[config.mk]
export PLATFORM = asap7
export DESIGN_NAME = pipe_hazard_ctrl
export DESIGN_NICKNAME = d
export VERILOG_FILES = /design/src/rtl/pipe_hazard_ctrl.sv
export SDC_FILE = /design/constraint.sdc
export NUM_CORES = 1
export LEC_CHECK = 0
export CORE_UTILIZATION = 50
export CORNER = BC
export DETAILED_ROUTE_END_ITERATION = 16
export DONT_BUFFER_PORTS = 1
export MAX_ROUTING_LAYER = M5
export PLACE_DENSITY = 0.78
export SYNTH_ARGS = -nofsm -noshare
export SYNTH_HDL_FRONTEND = slang
export SYNTH_SLANG_ARGS = --single-unit
[constraint.sdc]
# times in ps, capacitances in fF
create_clock -name SYS_clk -period 280 [get_ports SYS_clk]
set_input_delay 56 -clock SYS_clk [delete_from_list [all_inputs] [get_ports SYS_clk]]
set_output_delay 56 -clock SYS_clk [all_outputs]
set_load 1 [all_outputs]
[src/rtl/pipe_hazard_ctrl.sv]
// Central hazard controller for the negedge-clocked 5-stage MIPS pipeline.
// Shadows EX/MEM/WB register usage; drives forwarding, stalls, bubbles, flushes.
module pipe_hazard_ctrl #(
  parameter int REG_AW   = 5,
  parameter int LOAD_LAT = 1,
  parameter int MDU_LAT  = 4,
  parameter int CNT_W    = 16
) (
  input  logic              SYS_clk,
  input  logic              SYS_reset_n,
  input  logic              D_valid,
  input  logic [REG_AW-1:0] D_rs,
  input  logic [REG_AW-1:0] D_rt,
  input  logic              D_uses_rs,
  input  logic              D_uses_rt,
  input  logic [REG_AW-1:0] D_dest,
  input  logic              D_reg_write,
  input  logic              D_mem_read,
  input  logic              D_multi,
  input  logic              BR_taken,
  output logic              PC_en,
  output logic              FD_en,
  output logic              FD_flush,
  output logic              DE_bubble,
  output logic              EX_hold,
  output logic              EM_bubble,
  output logic [1:0]        FWD_a,
  output logic [1:0]        FWD_b,
  output logic [CNT_W-1:0]  STALL_cnt,
  output logic [CNT_W-1:0]  FLUSH_cnt
);

  localparam logic [1:0] LC_INIT    = 2'(LOAD_LAT - 1);
  localparam logic [3:0] BC_INIT    = 4'(MDU_LAT - 1);
  localparam logic       MDU_STALLS = (MDU_LAT > 1);

  logic              ex_v, mem_v, wb_v;
  logic [REG_AW-1:0] ex_rs, ex_rt, ex_dest, mem_dest, wb_dest;
  logic              ex_ur, ex_ut, ex_rw, ex_mr, ex_multi;
  logic              mem_rw, mem_mr, wb_rw;
  logic [1:0]        lc;
  logic [3:0]        bc;

  logic busy, br_ok, luse, stall_ld, adv_d;
  logic mem_src_ok, wb_src_ok;

  assign busy     = ex_v & ex_multi & (bc != 4'd0);
  assign br_ok    = BR_taken & ex_v & ~busy;
  assign luse     = D_valid & ex_v & ex_mr & ex_rw & (ex_dest != '0) &
                    ((D_uses_rs & (D_rs == ex_dest)) | (D_uses_rt & (D_rt == ex_dest)));
  assign stall_ld = luse | (lc != 2'd0);
  assign adv_d    = ~busy & ~br_ok & ~stall_ld;

  // Loads in EX/MEM have no data yet, so only non-load producers forward from there.
  assign mem_src_ok = mem_v & mem_rw & ~mem_mr & (mem_dest != '0);
  assign wb_src_ok  = wb_v & wb_rw & (wb_dest != '0);

  assign FWD_a = (ex_ur & mem_src_ok & (mem_dest == ex_rs)) ? 2'b10 :
                 (ex_ur & wb_src_ok  & (wb_dest  == ex_rs)) ? 2'b01 : 2'b00;
  assign FWD_b = (ex_ut & mem_src_ok & (mem_dest == ex_rt)) ? 2'b10 :
                 (ex_ut & wb_src_ok  & (wb_dest  == ex_rt)) ? 2'b01 : 2'b00;

  always_comb begin
    // NOTE: every output gets a default first so no path leaves it unassigned (no latch).
    PC_en     = 1'b1;
    FD_en     = 1'b1;
    FD_flush  = 1'b0;
    DE_bubble = 1'b0;
    EX_hold   = 1'b0;
    EM_bubble = 1'b0;
    if (busy) begin
      PC_en     = 1'b0;
      FD_en     = 1'b0;
      EX_hold   = 1'b1;
      EM_bubble = 1'b1;
    end else if (br_ok) begin
      FD_flush  = 1'b1;
      DE_bubble = 1'b1;
    end else if (stall_ld) begin
      PC_en     = 1'b0;
      FD_en     = 1'b0;
      DE_bubble = 1'b1;
    end
  end

  // Control state: valids, load/busy counters.
  always_ff @(negedge SYS_clk or negedge SYS_reset_n) begin
    if (!SYS_reset_n) begin
      ex_v  <= 1'b0;
      mem_v <= 1'b0;
      wb_v  <= 1'b0;
      lc    <= 2'd0;
      bc    <= 4'd0;
    end else begin
      // NOTE: non-blocking so every stage samples its predecessor's pre-edge value.
      wb_v <= mem_v;
      if (busy) begin
        mem_v <= 1'b0;
        bc    <= bc - 4'd1;
      end else begin
        mem_v <= ex_v;
        if (br_ok) begin
          ex_v <= 1'b0;
          lc   <= 2'd0;
        end else if (stall_ld) begin
          ex_v <= 1'b0;
          lc   <= (lc == 2'd0) ? LC_INIT : lc - 2'd1;
        end else begin
          ex_v <= D_valid;
          if (D_valid & D_multi & MDU_STALLS) bc <= BC_INIT;
        end
      end
    end
  end

  // NOTE: payload fields are meaningless while their valid bit is low, so they carry no reset.
  always_ff @(negedge SYS_clk) begin
    wb_dest <= mem_dest;
    wb_rw   <= mem_rw;
    if (!busy) begin
      mem_dest <= ex_dest;
      mem_rw   <= ex_rw;
      mem_mr   <= ex_mr;
    end
    if (adv_d) begin
      ex_rs    <= D_rs;
      ex_rt    <= D_rt;
      ex_ur    <= D_uses_rs;
      ex_ut    <= D_uses_rt;
      ex_dest  <= D_dest;
      ex_rw    <= D_reg_write;
      ex_mr    <= D_mem_read;
      ex_multi <= D_multi;
    end
  end

  always_ff @(negedge SYS_clk or negedge SYS_reset_n) begin
    if (!SYS_reset_n) begin
      STALL_cnt <= '0;
      FLUSH_cnt <= '0;
    end else begin
      if (!PC_en && (STALL_cnt != '1)) STALL_cnt <= STALL_cnt + CNT_W'(1);
      if (br_ok && (FLUSH_cnt != '1))  FLUSH_cnt <= FLUSH_cnt + CNT_W'(1);
    end
  end

endmodule

[asap7_excerpts/config.mk]
# Excerpt of asap7/config.mk
# A value set with ?= is a default, which the design's own settings replace.
export DONT_USE_CELLS          = *x1p*_ASAP7* *xp*_ASAP7*
export DONT_USE_CELLS          += SDF* ICG*
export MIN_ROUTING_LAYER       ?= M2
export MIN_CLK_ROUTING_LAYER   ?= M4
export MAX_ROUTING_LAYER       ?= M7
[asap7_excerpts/tech.lef]
# Excerpt of asap7/lef/asap7_tech_1x_201209.lef
LAYER M2
  TYPE ROUTING ;
  DIRECTION HORIZONTAL ;
  WIDTH 0.018 ;
  PITCH 0.045 0.036 ;
END M2
LAYER M3
  TYPE ROUTING ;
  DIRECTION VERTICAL ;
  PITCH 0.036 ;
  WIDTH 0.018 ;
END M3
LAYER M4
  TYPE ROUTING ;
  DIRECTION HORIZONTAL ;
  PITCH 0.048 ;
  WIDTH 0.024 ;
END M4
LAYER M5
  TYPE ROUTING ;
  DIRECTION VERTICAL ;
  PITCH 0.048 ;
  WIDTH 0.024 ;
END M5
LAYER M6
  TYPE ROUTING ;
  DIRECTION HORIZONTAL ;
  PITCH 0.064 ;
  WIDTH 0.032 ;
END M6
LAYER M7
  TYPE ROUTING ;
  DIRECTION VERTICAL ;
  PITCH 0.064 ;
  WIDTH 0.032 ;
  TYPE ROUTING ;
  DIRECTION VERTICAL ;
END M7
# Excerpt of asap7/lef/asap7sc7p5t_28_R_1x_220121a.lef
SITE asap7sc7p5t
  CLASS CORE ;
  SIZE 0.054 BY 0.270 ;
END asap7sc7p5t
[asap7_excerpts/setRC.tcl]
# Excerpt of asap7/setRC.tcl
# Resistance in kohm and capacitance in fF, per um of wire. Final timing uses extracted values instead.
set_layer_rc -layer M2 -resistance 4.62311E-02 -capacitance 1.84542E-01
set_layer_rc -layer M3 -resistance 3.63251E-02 -capacitance 1.53955E-01
set_layer_rc -layer M4 -resistance 2.03083E-02 -capacitance 1.89434E-01
set_layer_rc -layer M5 -resistance 1.93005E-02 -capacitance 1.71593E-01
set_layer_rc -layer M6 -resistance 1.18619E-02 -capacitance 1.76146E-01
set_layer_rc -layer M7 -resistance 1.25311E-02 -capacitance 1.47030E-01
set_wire_rc -signal -resistance 3.23151E-02 -capacitance 1.73323E-01
set_wire_rc -clock -resistance 5.13971E-02 -capacitance 1.44549E-01
[asap7_excerpts/cells.lib]
/* Parts of the Liberty data used for synthesis and timing (excerpt, values as in the source). It
   holds, for a selection of cell families, the type with the most total area after synthesis of the
   first run. The tables are samples, cut to their first index points. All files have the units and
   conditions of the first. Everything else is left out. */
/* asap7/lib/NLDM/asap7sc7p5t_AO_RVT_FF_nldm_211120.lib.gz */
library (asap7sc7p5t_AO_RVT_FF_nldm_211120) {
  delay_model : table_lookup;
  capacitive_load_unit (1,ff);
  leakage_power_unit : "1pW";
  time_unit : "1ps";
  voltage_unit : "1V";
  nom_temperature : 0;
  nom_voltage : 0.77;
  operating_conditions (PVT_0P77V_0C) {
    process : 1;
    temperature : 0;
    voltage : 0.77;
  }
  cell (AO21x1_ASAP7_75t_R) {
    area : 0.08748;
    leakage_power () {
      value : 82.0151;
    }
    pin (Y) {
      direction : output;
      function : "(A1 * A2) + (B)";
    }
    pin (A1) {
      direction : input;
      capacitance : 0.620008;
    }
    pin (A2) {
      direction : input;
      capacitance : 0.634173;
    }
    pin (B) {
      direction : input;
      capacitance : 0.634463;
    }
  }
}
/* asap7/lib/NLDM/asap7sc7p5t_INVBUF_RVT_FF_nldm_220122.lib.gz */
library (asap7sc7p5t_INVBUF_RVT_FF_nldm_211120) {
  cell (INVx1_ASAP7_75t_R) {
    area : 0.04374;
    leakage_power () {
      value : 32.6162;
    }
    pin (Y) {
      direction : output;
      function : "!A";
    }
    pin (A) {
      direction : input;
      capacitance : 0.683716;
    }
  }
}
/* asap7/lib/NLDM/asap7sc7p5t_SIMPLE_RVT_FF_nldm_211120.lib.gz */
library (asap7sc7p5t_SIMPLE_RVT_FF_nldm_250407) {
  power_lut_template (power_template_7x7) {
    variable_1 : input_transition_time;
    variable_2 : total_output_net_capacitance;
  }
  cell (NOR2x1_ASAP7_75t_R) {
    area : 0.08748;
    cell_leakage_power : 45.8729;
    leakage_power () {
      value : 45.8729;
    }
    pin (Y) {
      direction : output;
      function : "(!A * !B)";
    }
    pin (A) {
      direction : input;
      capacitance : 1.08944;
    }
    pin (B) {
      direction : input;
      capacitance : 1.10419;
    }
  }
  cell (XNOR2x2_ASAP7_75t_R) {
    area : 0.16038;
    cell_leakage_power : 154.365;
    leakage_power () {
      value : 154.365;
    }
    pin (Y) {
      direction : output;
      function : "(A * B) + (!A * !B)";
      internal_power () {
        related_pin : "B";
        rise_power (power_template_7x7) {
          index_1 ("5, 10, 20");
          index_2 ("1.44, 2.88, 5.76");
          values ( \
            "1.28126, 1.30148, 1.31864", \
            "1.26902, 1.28803, 1.30624", \
            "1.2616, 1.28099, 1.29937" \
          );
        }
      }
    }
    pin (A) {
      direction : input;
      capacitance : 1.08224;
    }
    pin (B) {
      direction : input;
      capacitance : 1.01434;
    }
  }
}
/* asap7/lib/NLDM/asap7sc7p5t_SEQ_RVT_FF_nldm_220123.lib */
library (asap7sc7p5t_SEQ_RVT_FF_nldm_220123) {
  power_lut_template (passive_power_template_7x1) {
    variable_1 : input_transition_time;
  }
  cell (DFFASRHQNx1_ASAP7_75t_R) {
    area : 0.37908;
    leakage_power () {
      value : 190.671;
    }
    pin (QN) {
      direction : output;
      function : "IQN";
    }
    pin (CLK) {
      direction : input;
      capacitance : 0.503152;
      internal_power () {
        when : "(!D * !RESETN * !SETN * !QN)";
        rise_power (passive_power_template_7x1) {
          index_1 ("5, 10");
          values ( \
            "0.3345, 0.32966" \
          );
        }
      }
    }
    pin (D) {
      direction : input;
      capacitance : 0.623429;
    }
    pin (RESETN) {
      direction : input;
      capacitance : 0.802909;
    }
    pin (SETN) {
      direction : input;
      capacitance : 1.16446;
    }
    ff (IQN,IQNN) {
      clear : "!SETN";
      clocked_on : "CLK";
      next_state : "!D";
      preset : "!RESETN";
    }
  }
}
* Word-level counts from Yosys, hierarchy flattened
Index checks and enable logic that the tools add are counted.
** Word-level totals
- Flip-flop bits (word level) :: 74
- Output and inout bits :: 42
** Cells by class
- Add/sub/neg operators :: 4
- Equality and inequality tests :: 10
- Muxes and demuxes :: 23
- Bitwise operators :: 33
- Reduce and logical (&&, ||, !) cells :: 13
** Operator list (number)
- adder 16 x 1 -> 16 bit (second input constant) :: 2
- != test 16 bit (second input constant) :: 2
- equality test 5 bit :: 6
- AND 1 bit :: 27
- 2-to-1 mux 4 bit :: 4
- nonzero test 5 bit :: 3
- 2-to-1 mux 1 bit :: 14
- 2-to-1 mux 2 bit :: 5
- nonzero test 2 bit :: 3
- != test 2 bit (second input constant) :: 2
- inverter 1 bit :: 4
- nonzero test 4 bit :: 1
- subtractor 4 x 1 -> 4 bit (second input constant) :: 1
- AND reduction 3 bit :: 1
- logical AND 1 bit :: 2
- logical NOT 2 bit :: 1
- bitwise OR 1 bit :: 2
- AND reduction 2 bit :: 1
- subtractor 2 x 1 -> 2 bit (second input constant) :: 1
- logical NOT 1 bit :: 1

* Depth between registers and ports, before layout
Gate-level depths: netlist of the first run.
- Word-level depth :: 11
- Depth in mapped cells :: 10

* The excerpt's cells in the synthesized netlist of the first run
** Cells by type
- DFFASRHQNx1 :: number 41, area of all instances 15.542 sq um
- XNOR2x2 :: number 29, area of all instances 4.651 sq um
- INVx1 :: number 52, area of all instances 2.274 sq um
- AO21x1 :: number 23, area of all instances 2.012 sq um
- NOR2x1 :: number 23, area of all instances 2.012 sq um
- other types (25) :: number 183, area of all instances 25.588 sq um
- total :: number 351, area of all instances 52.080 sq um

==> impl_results.md, run 1 <==
- Drt drc: 0
- Post-synth top flop: DFFASRHQNx1_ASAP7_75t_R
- Port buffer count: 0
- Final setup vio count: 98
- Power Total: 2250 uW
- Fraction of registers with async set/reset: 55.4%
- Clock latency at the later pin of the worst-skew pair: 57 ps
- Clock Pin Slew Worst Setup and Hold Paths: 26 ps
- Post-Synthesis Mean Instance Area: 0.148 sq um
- Vias: 3,814
- Critical path launch point type: register
- Slew @ Worst Pin: 53.9 ps
- Cell area after synthesis: 52.1 sq um
- Violations in the final reports: negative setup slack
- Total power density per cell area: 32,500 nW/um^2
- Part of the power in registers: 33.3%
- Top cell type by total area after synthesis: DFFASRHQNx1_ASAP7_75t_R
- Drt pass-1 iters: 4
- Half-perimeter wire length after placement: 756 um
- Setup repair after global routing missed its margin: yes
- Class of the most critical hold timing path: reg2reg
- Initial cell density of the core: 51.4%
- Detailed Route WL: 1.11 mm
- Number of max-slew violations in the final report: 0
- Total of warnings raised by yosys: 1
- Power Internal: 1470 uW
- Combinational power share: 50.1%
- Global-route usage over all layers: 11.6%
- Top cell type's share of synthesized area: 29.8%
- Worst setup EP type: output port
- Area taken by flip-flops and latches: 25.2 sq um
- Top cell types by occurrence after synthesis: INVx1_ASAP7_75t_R (52), DFFASRHQNx1_ASAP7_75t_R (41), DFFLQNx1_ASAP7_75t_R (33), XNOR2x2_ASAP7_75t_R (29)
- Layout net count: 561
- Max IR drop VDD: 11.3 mV
- Outcome: finished, violations left
- H-tree depth: 3
- CP top delay family: flip-flops
- Final critical-path setup slack: -145 ps
- Switching power share of the total: 34.6%
- # fillers: 443
- Fraction of final layout cells sized beyond drive strength 1: 42.3%
- Critical path origin: ex_dest[2]$_DFFE_NP_
- Signal arrival time at the worst endpoint: 369 ps
- Number of global-route vias before repair: 3,724
- Root buffer cell: BUFx2_ASAP7_75t_R
- Sequential element share of the synthesized area: 48.3%
- Top-count cell post-synth: INVx1_ASAP7_75t_R
- Total clock buffers created by CTS: 9
- Core Footprint: 101 sq um
- Net switching power: 781 uW
- Clock tree sinks: 74
- Longest Clk Path Bufs: 2
- Series of cell instances along the critical path: XOR2x2 > AND4x1 > AOI22x1 > OA211x2 > BUFx6f > AO21x2
- Top-level port count: 66
- Clock skew: 13.0 ps
- Pin count of the biggest net entering global routing: 42
- M3 layer wire length in the routed design: 554 um
- Vias per inst: 6.20
- TritonCTS clock tree: built
- M2 layer wirelength in the final routing: 385 um
- Wire length of the first global-routing pass: 1.71 mm
- Top cells by area in the synthesized netlist: DFFASRHQNx1_ASAP7_75t_R (30%), DFFLQNx1_ASAP7_75t_R (18%), XNOR2x2_ASAP7_75t_R (8.9%)
- M4 wire len: 105 um
- Unique cell type count in the Yosys netlist: 30
- Highest cell delay on the worst timing path: 56 ps
- Remaining global-route overflow: 0
- Die boundary width: 12.2 um
- Setup TNS after final layout: -4385 ps
- Area of the multi-input gates: 23.7 sq um
- Reported leakage power: 0.0433 uW
- Hold Path Origin: mem_v$_DFF_NN0_
- P&R area growth vs syn: 33.3%
- Minimum setup slack after placement: -104 ps
- Part of the power in the clock network: 16.6%
- Worst hold-check slack: 34.1 ps
- R2R Path Start: STALL_cnt[2]$_DFFE_NN0P_
- Buffering stage count on the worst path with inverters included: 1
- Cell with the largest stage delay on the worst path: DFFLQNx2_ASAP7_75t_R
- Final routed wire length divided by cell count: 1.80 um
- Die Footprint: 149 sq um
- Post-route ant nets: 0
- Routability Congestion: 0.605
- Gate Count Post-Synth: 351
- Hold Fails Final Rpt: 0
- Number of max-cap violations: 0
- Crit Path Max Fanout: 4
- Number of DRC markers in iteration 0: 80
- Final cell utilization of the core: 68.5%
- Type of the worst setup path: reg2out
- Std cell rows: 37
- Worst path required time: 224 ps
- Die Ht: 12.2 um
- Flop and latch count out of synthesis: 74
- ANT cells: 0
- Max-slew headroom at the worst pin: 83.2%
-- sequential cells by signal (all words and copies together) (netlist names) --
register and cells:
wb_rw 1, wb_v 1, ex_ut 1, wb_dest 5
ex_multi 1, FLUSH_cnt 16, ex_rw 1, mem_dest 5
ex_ur 1, bc 4, lc 2, mem_v 1
ex_dest 5, ex_rs 5, STALL_cnt 16, mem_rw 1
mem_mr 1, ex_v 1, ex_mr 1, ex_rt 5
-- worst register-to-register path, stage by stage, from the launching register on --
cell and delay (ps):
DFFASRHQNx1_ASAP7_75t_R 46, BUFx3_ASAP7_75t_R 18, BUFx3_ASAP7_75t_R 13, OR5x1_ASAP7_75t_R 34, OR4x1_ASAP7_75t_R 31, OR5x1_ASAP7_75t_R 45
OAI21x1_ASAP7_75t_R 12, AO21x2_ASAP7_75t_R 26, BUFx3_ASAP7_75t_R 21, BUFx3_ASAP7_75t_R 12, XNOR2x2_ASAP7_75t_R 20
-- repair_timing --
item,4_1_cts,5_1_grt
cloned,2,0
resized for setup,38,11
endpoints found under the setup margin,90,93
pin swaps,19,17
setup buffers,25,16
hold buffers,0,0
-- final timing paths --
kind,to,slack [ps],depth (start not counted)
max in group asynchronous,STALL_cnt[10]$_DFFE_NN0P_,135,0
setup reg to reg,STALL_cnt[0]$_DFFE_NN0P_,-11,10
hold reg to reg,wb_v$_DFF_NN0_,34,1
min in group asynchronous,FLUSH_cnt[8]$_DFFE_NN0P_,121,0
setup / recovery,PC_en,-145,6
hold / removal,wb_v$_DFF_NN0_,34,1
-- per-layer routing --
metal	GRT usage [%]	vias up	share of wire, %
M6	-	0	0
M5	4.39	0	5.6
M4	3.39	64	9.5
M1	-	1476	-
M2	18.3	2026	35
M7	-	-	0
M3	17.8	248	50
-- per-stage QoR --
step,cell area [sq um],std cells
6_report,69.4,615
5_1_grt,69.4,615
4_1_cts,67.8,600
3_5_place_dp,61.0,518
3_3_place_gp,61.0,518
2_1_floorplan,54.3,391
-- placed cells by master (no fill, tap or decap), drive strengths merged --
master and instances:
OA211 1, OR5 6, AO21 25, TIEHI 41, OA21 11, NOR2 23
OR4 15, AND5 4, OR2 4, AOI21 4, AND4 6, OAI21 13
AOI22 1, XOR2 20, DFFLQN 33, AND3 4, BUF 119, NAND2 11
AND2 12, DFFASRHQN 41, XNOR2 29, OR3 21, AOI211 1, INV 96
-- cell type report --
class,instances,share of cell area [%]
Clock inverter,43,2.79
Tap cell,74,3.11
Multi-Input combinational cell,211,34.1
Clock buffer,13,2.18
Tie cell,41,2.58
Timing Repair Buffer,106,15.0
Inverter,53,3.93
Sequential cell,74,36.3
-- power groups by stage --
stage | sequential [uW] | clock [uW] | combinational (uW)
after floorplan | 779 | 44.8 | 715
after global placement | 762 | 44.8 | 950
after detailed placement | 766 | 44.8 | 961
after CTS | 749 | 371 | 1080
after global routing | 761 | 400 | 1170
final | 751 | 374 | 1130
-- cell families (layout without fill, tap and decap cells) --
kind of cell	Yosys count	in the layout	synth area share [%]
flops	74	74	48.3
other cells	1	41	0.0840
simple gates	106	106	19.1
xor+xnor	49	49	15.1
compound gates	56	56	11.1
buf+inv	65	215	6.35
Note: power is estimated with default switching activity, not from simulation.
==> inputs of run 2 (changes only) <==
- CTS_CLUSTER_SIZE: unset -> 12
- clock period: 280 -> 465 ps (I/O delays scaled with it)
==> run 2 against run 1 <==
Compared with the run above: the flow still finishes with violations (negative setup slack); critical path depth did not move; combinational power fell by 50%; non-clock buffer count fell by 55; sequential cell count did not move; routed wire length fell by 12%; first-iteration DRC count rose by 31%; final cell count fell by 8.8%; sequential share of layout area rose by 3.5 points; register-to-register slack improved by 180 ps; largest cell class unchanged.
==> impl_results.md, run 2 (synthesis results as in run 1) <==
- Type of the worst setup path: reg2out
- Drt pass-1 iters: 4 (unchanged)
- Worst path required time: 372 ps (+148 ps)
- Wire length of the first global-routing pass: 1.61 mm (-6.1%)
- Number of max-cap violations: 0 (unchanged)
- Port buffer count: 0 (unchanged)
- H-tree depth: 3 (unchanged)
- Total clock buffers created by CTS: 9 (unchanged)
- Crit Path Max Fanout: 5 (+1)
- Signal arrival time at the worst endpoint: 462 ps (+93 ps)
- Minimum setup slack after placement: -47.7 ps (+56.0 ps)
- Most common cell after layout, fill and taps aside: INVx1_ASAP7_75t_R
- Die boundary width: 12.2 um (unchanged)
- Layout net count: 506 (-9.8%)
- Root buffer cell: BUFx2_ASAP7_75t_R
- Final routed wire length divided by cell count: 1.73 um (-3.9%)
- Max-slew headroom at the worst pin: 84.4% (+1.2 points)
- Pin count of the biggest net entering global routing: 42 (unchanged)
- M3 layer wire length in the routed design: 487 um (-12%)
- Outcome: finished, violations left
- Setup repair after global routing missed its margin: yes
- Power Total: 1240 uW (-45%)
- TritonCTS clock tree: built
- Fraction of final layout cells sized beyond drive strength 1: 32.2% (-10 points)
- Vias: 3,463 (-9.2%)
- Post-route ant nets: 0 (unchanged)
- Top-level port count: 66 (unchanged)
- # fillers: 489 (+10%)
- Area taken by flip-flops and latches: 25.2 sq um (about the same)
- Routability Congestion: 0.649 (+7.2%)
- Clock skew: 14.0 ps (+1.08 ps)
- Die Ht: 12.2 um (unchanged)
- Slew @ Worst Pin: 49.9 ps (-4.00 ps)
- Half-perimeter wire length after placement: 750 um (-0.89%)
- Worst setup EP type: output port
- Setup TNS after final layout: -616 ps (+3769 ps)
- Top routing layer in use: M5
- Clock Pin Slew Worst Setup and Hold Paths: 25 ps (about the same)
- Drt drc: 0 (unchanged)
- Violations in the final reports: negative setup slack
- Biggest regs: FLUSH_cnt (16), STALL_cnt (16)
- Final cell utilization of the core: 62.5% (-5.9 points)
- Remaining global-route overflow: 0 (unchanged)
- Final critical-path setup slack: -89.9 ps (+54.8 ps)
- Final setup vio count: 10 (-90%)
- Initial cell density of the core: 51.4% (unchanged)
- Class of the most critical hold timing path: reg2reg
- Longest Clk Path Bufs: 2 (unchanged)
- M4 wire len: 89 um (-15%)
- Die Footprint: 149 sq um (unchanged)
- Critical path launch point type: register
- Max IR drop VDD: 4.89 mV (-57%)
- Highest-count cells in the layout ignoring fill and taps: INVx1_ASAP7_75t_R (92), BUFx3_ASAP7_75t_R (45), DFFASRHQNx1_ASAP7_75t_R (41), TIEHIx1_ASAP7_75t_R (41), XNOR2x2_ASAP7_75t_R (29)
- Core Footprint: 101 sq um (unchanged)
- M2 layer wirelength in the final routing: 331 um (-14%)
- Global-route usage over all layers: 10.8% (-0.78 points)
- Number of DRC markers in iteration 0: 105 (+31%)
- Std cell rows: 37 (unchanged)
- ANT cells: 0 (unchanged)
- Reported leakage power: 0.0362 uW (-16%)
- Clock latency at the later pin of the worst-skew pair: 58 ps (about the same)
- Hold Fails Final Rpt: 0 (unchanged)
- Number of global-route vias before repair: 3,543 (-4.9%)
- Hold_buf cts: 0 (unchanged)
- Detailed Route WL: 970 um (-12%)
- Total power density per cell area: 19,500 nW/um^2 (-40%)
- Clock tree sinks: 74 (unchanged)
- P&R area growth vs syn: 21.8%
- Number of max-slew violations in the final report: 0 (unchanged)
- Vias per inst: 6.17 (-0.46%)
- Area of the multi-input gates: 23.6 sq um (-0.43%)
==> run 2: worst paths after layout <==
kind / end / slack (ps) / startpoint / depth (start not counted)
min in group asynchronous: FLUSH_cnt[7]$_DFFE_NN0P_ / 250 / SYS_reset_n / 0
worst max register to register: STALL_cnt[4]$_DFFE_NN0P_ / 170 / STALL_cnt[0]$_DFFE_NN0P_ / 8
worst max-delay path: PC_en / -90 / ex_dest[2]$_DFFE_NP_ / 6
max in group asynchronous: STALL_cnt[0]$_DFFE_NN0P_ / 193 / SYS_reset_n / 0
worst min register to register: wb_v$_DFF_NN0_ / 34 / mem_v$_DFF_NN0_ / 1
worst min-delay path: wb_v$_DFF_NN0_ / 34 / mem_v$_DFF_NN0_ / 1
==> run 2: repair_timing <==
item                                    in CTS  in global routing
pin swaps                                   12                  7
endpoints found under the setup margin      10                 11
resized for setup                            7                  2
setup buffers                                5                  1
gates cloned                                 0                  0
==> run 2: worst max-delay path: stages, from the launching register on <==
cell,delay (ps)
DFFLQNx2_ASAP7_75t_R,58
XOR2x2_ASAP7_75t_R,28
AND4x1_ASAP7_75t_R,25
AOI22x1_ASAP7_75t_R,8
OA211x2_ASAP7_75t_R,26
BUFx6f_ASAP7_75t_R,15
AO21x2_ASAP7_75t_R,19
==> run 2: where the power goes <==
part / internal, uW / switching [uW] / total, uW
Combinational: 339 / 225 / 564
Clock: 84.6 / 129 / 214
Sequential: 369 / 91.0 / 460
==> run 2: layout make-up <==
| cell class | count | area share, % |
|---|---|---|
| sequential | 74 | 39.8 |
| multi-input combinational | 211 | 37.2 |
| timing repair buffer | 51 | 7.59 |
| inverter | 53 | 3.89 |
| clock inverter | 46 | 3.47 |
| tap | 74 | 3.40 |
| tie | 41 | 2.83 |
| clock buffer | 11 | 1.84 |
==> run 2: per-stage QoR <==
stage               hold slack [ps]  cells  instance area (sq um)
floorplan                      33.7    391                   54.3
global placement               34.5    499                   59.3
detailed placement             35.6    499                   59.3
CTS                            34.4    560                   63.3
global route                   33.3    561                   63.4
finish                         34.0    561                   63.4
==> run 2: per-layer routing <==
| metal | global-route usage [%] | up-vias |
|---|---|---|
| M4 | 3.58 | 74 |
| M5 | 4.31 | 0 |
| M3 | 17.0 | 185 |
| M7 | - | - |
| M1 | - | 1367 |
| M6 | - | 0 |
| M2 | 16.0 | 1837 |
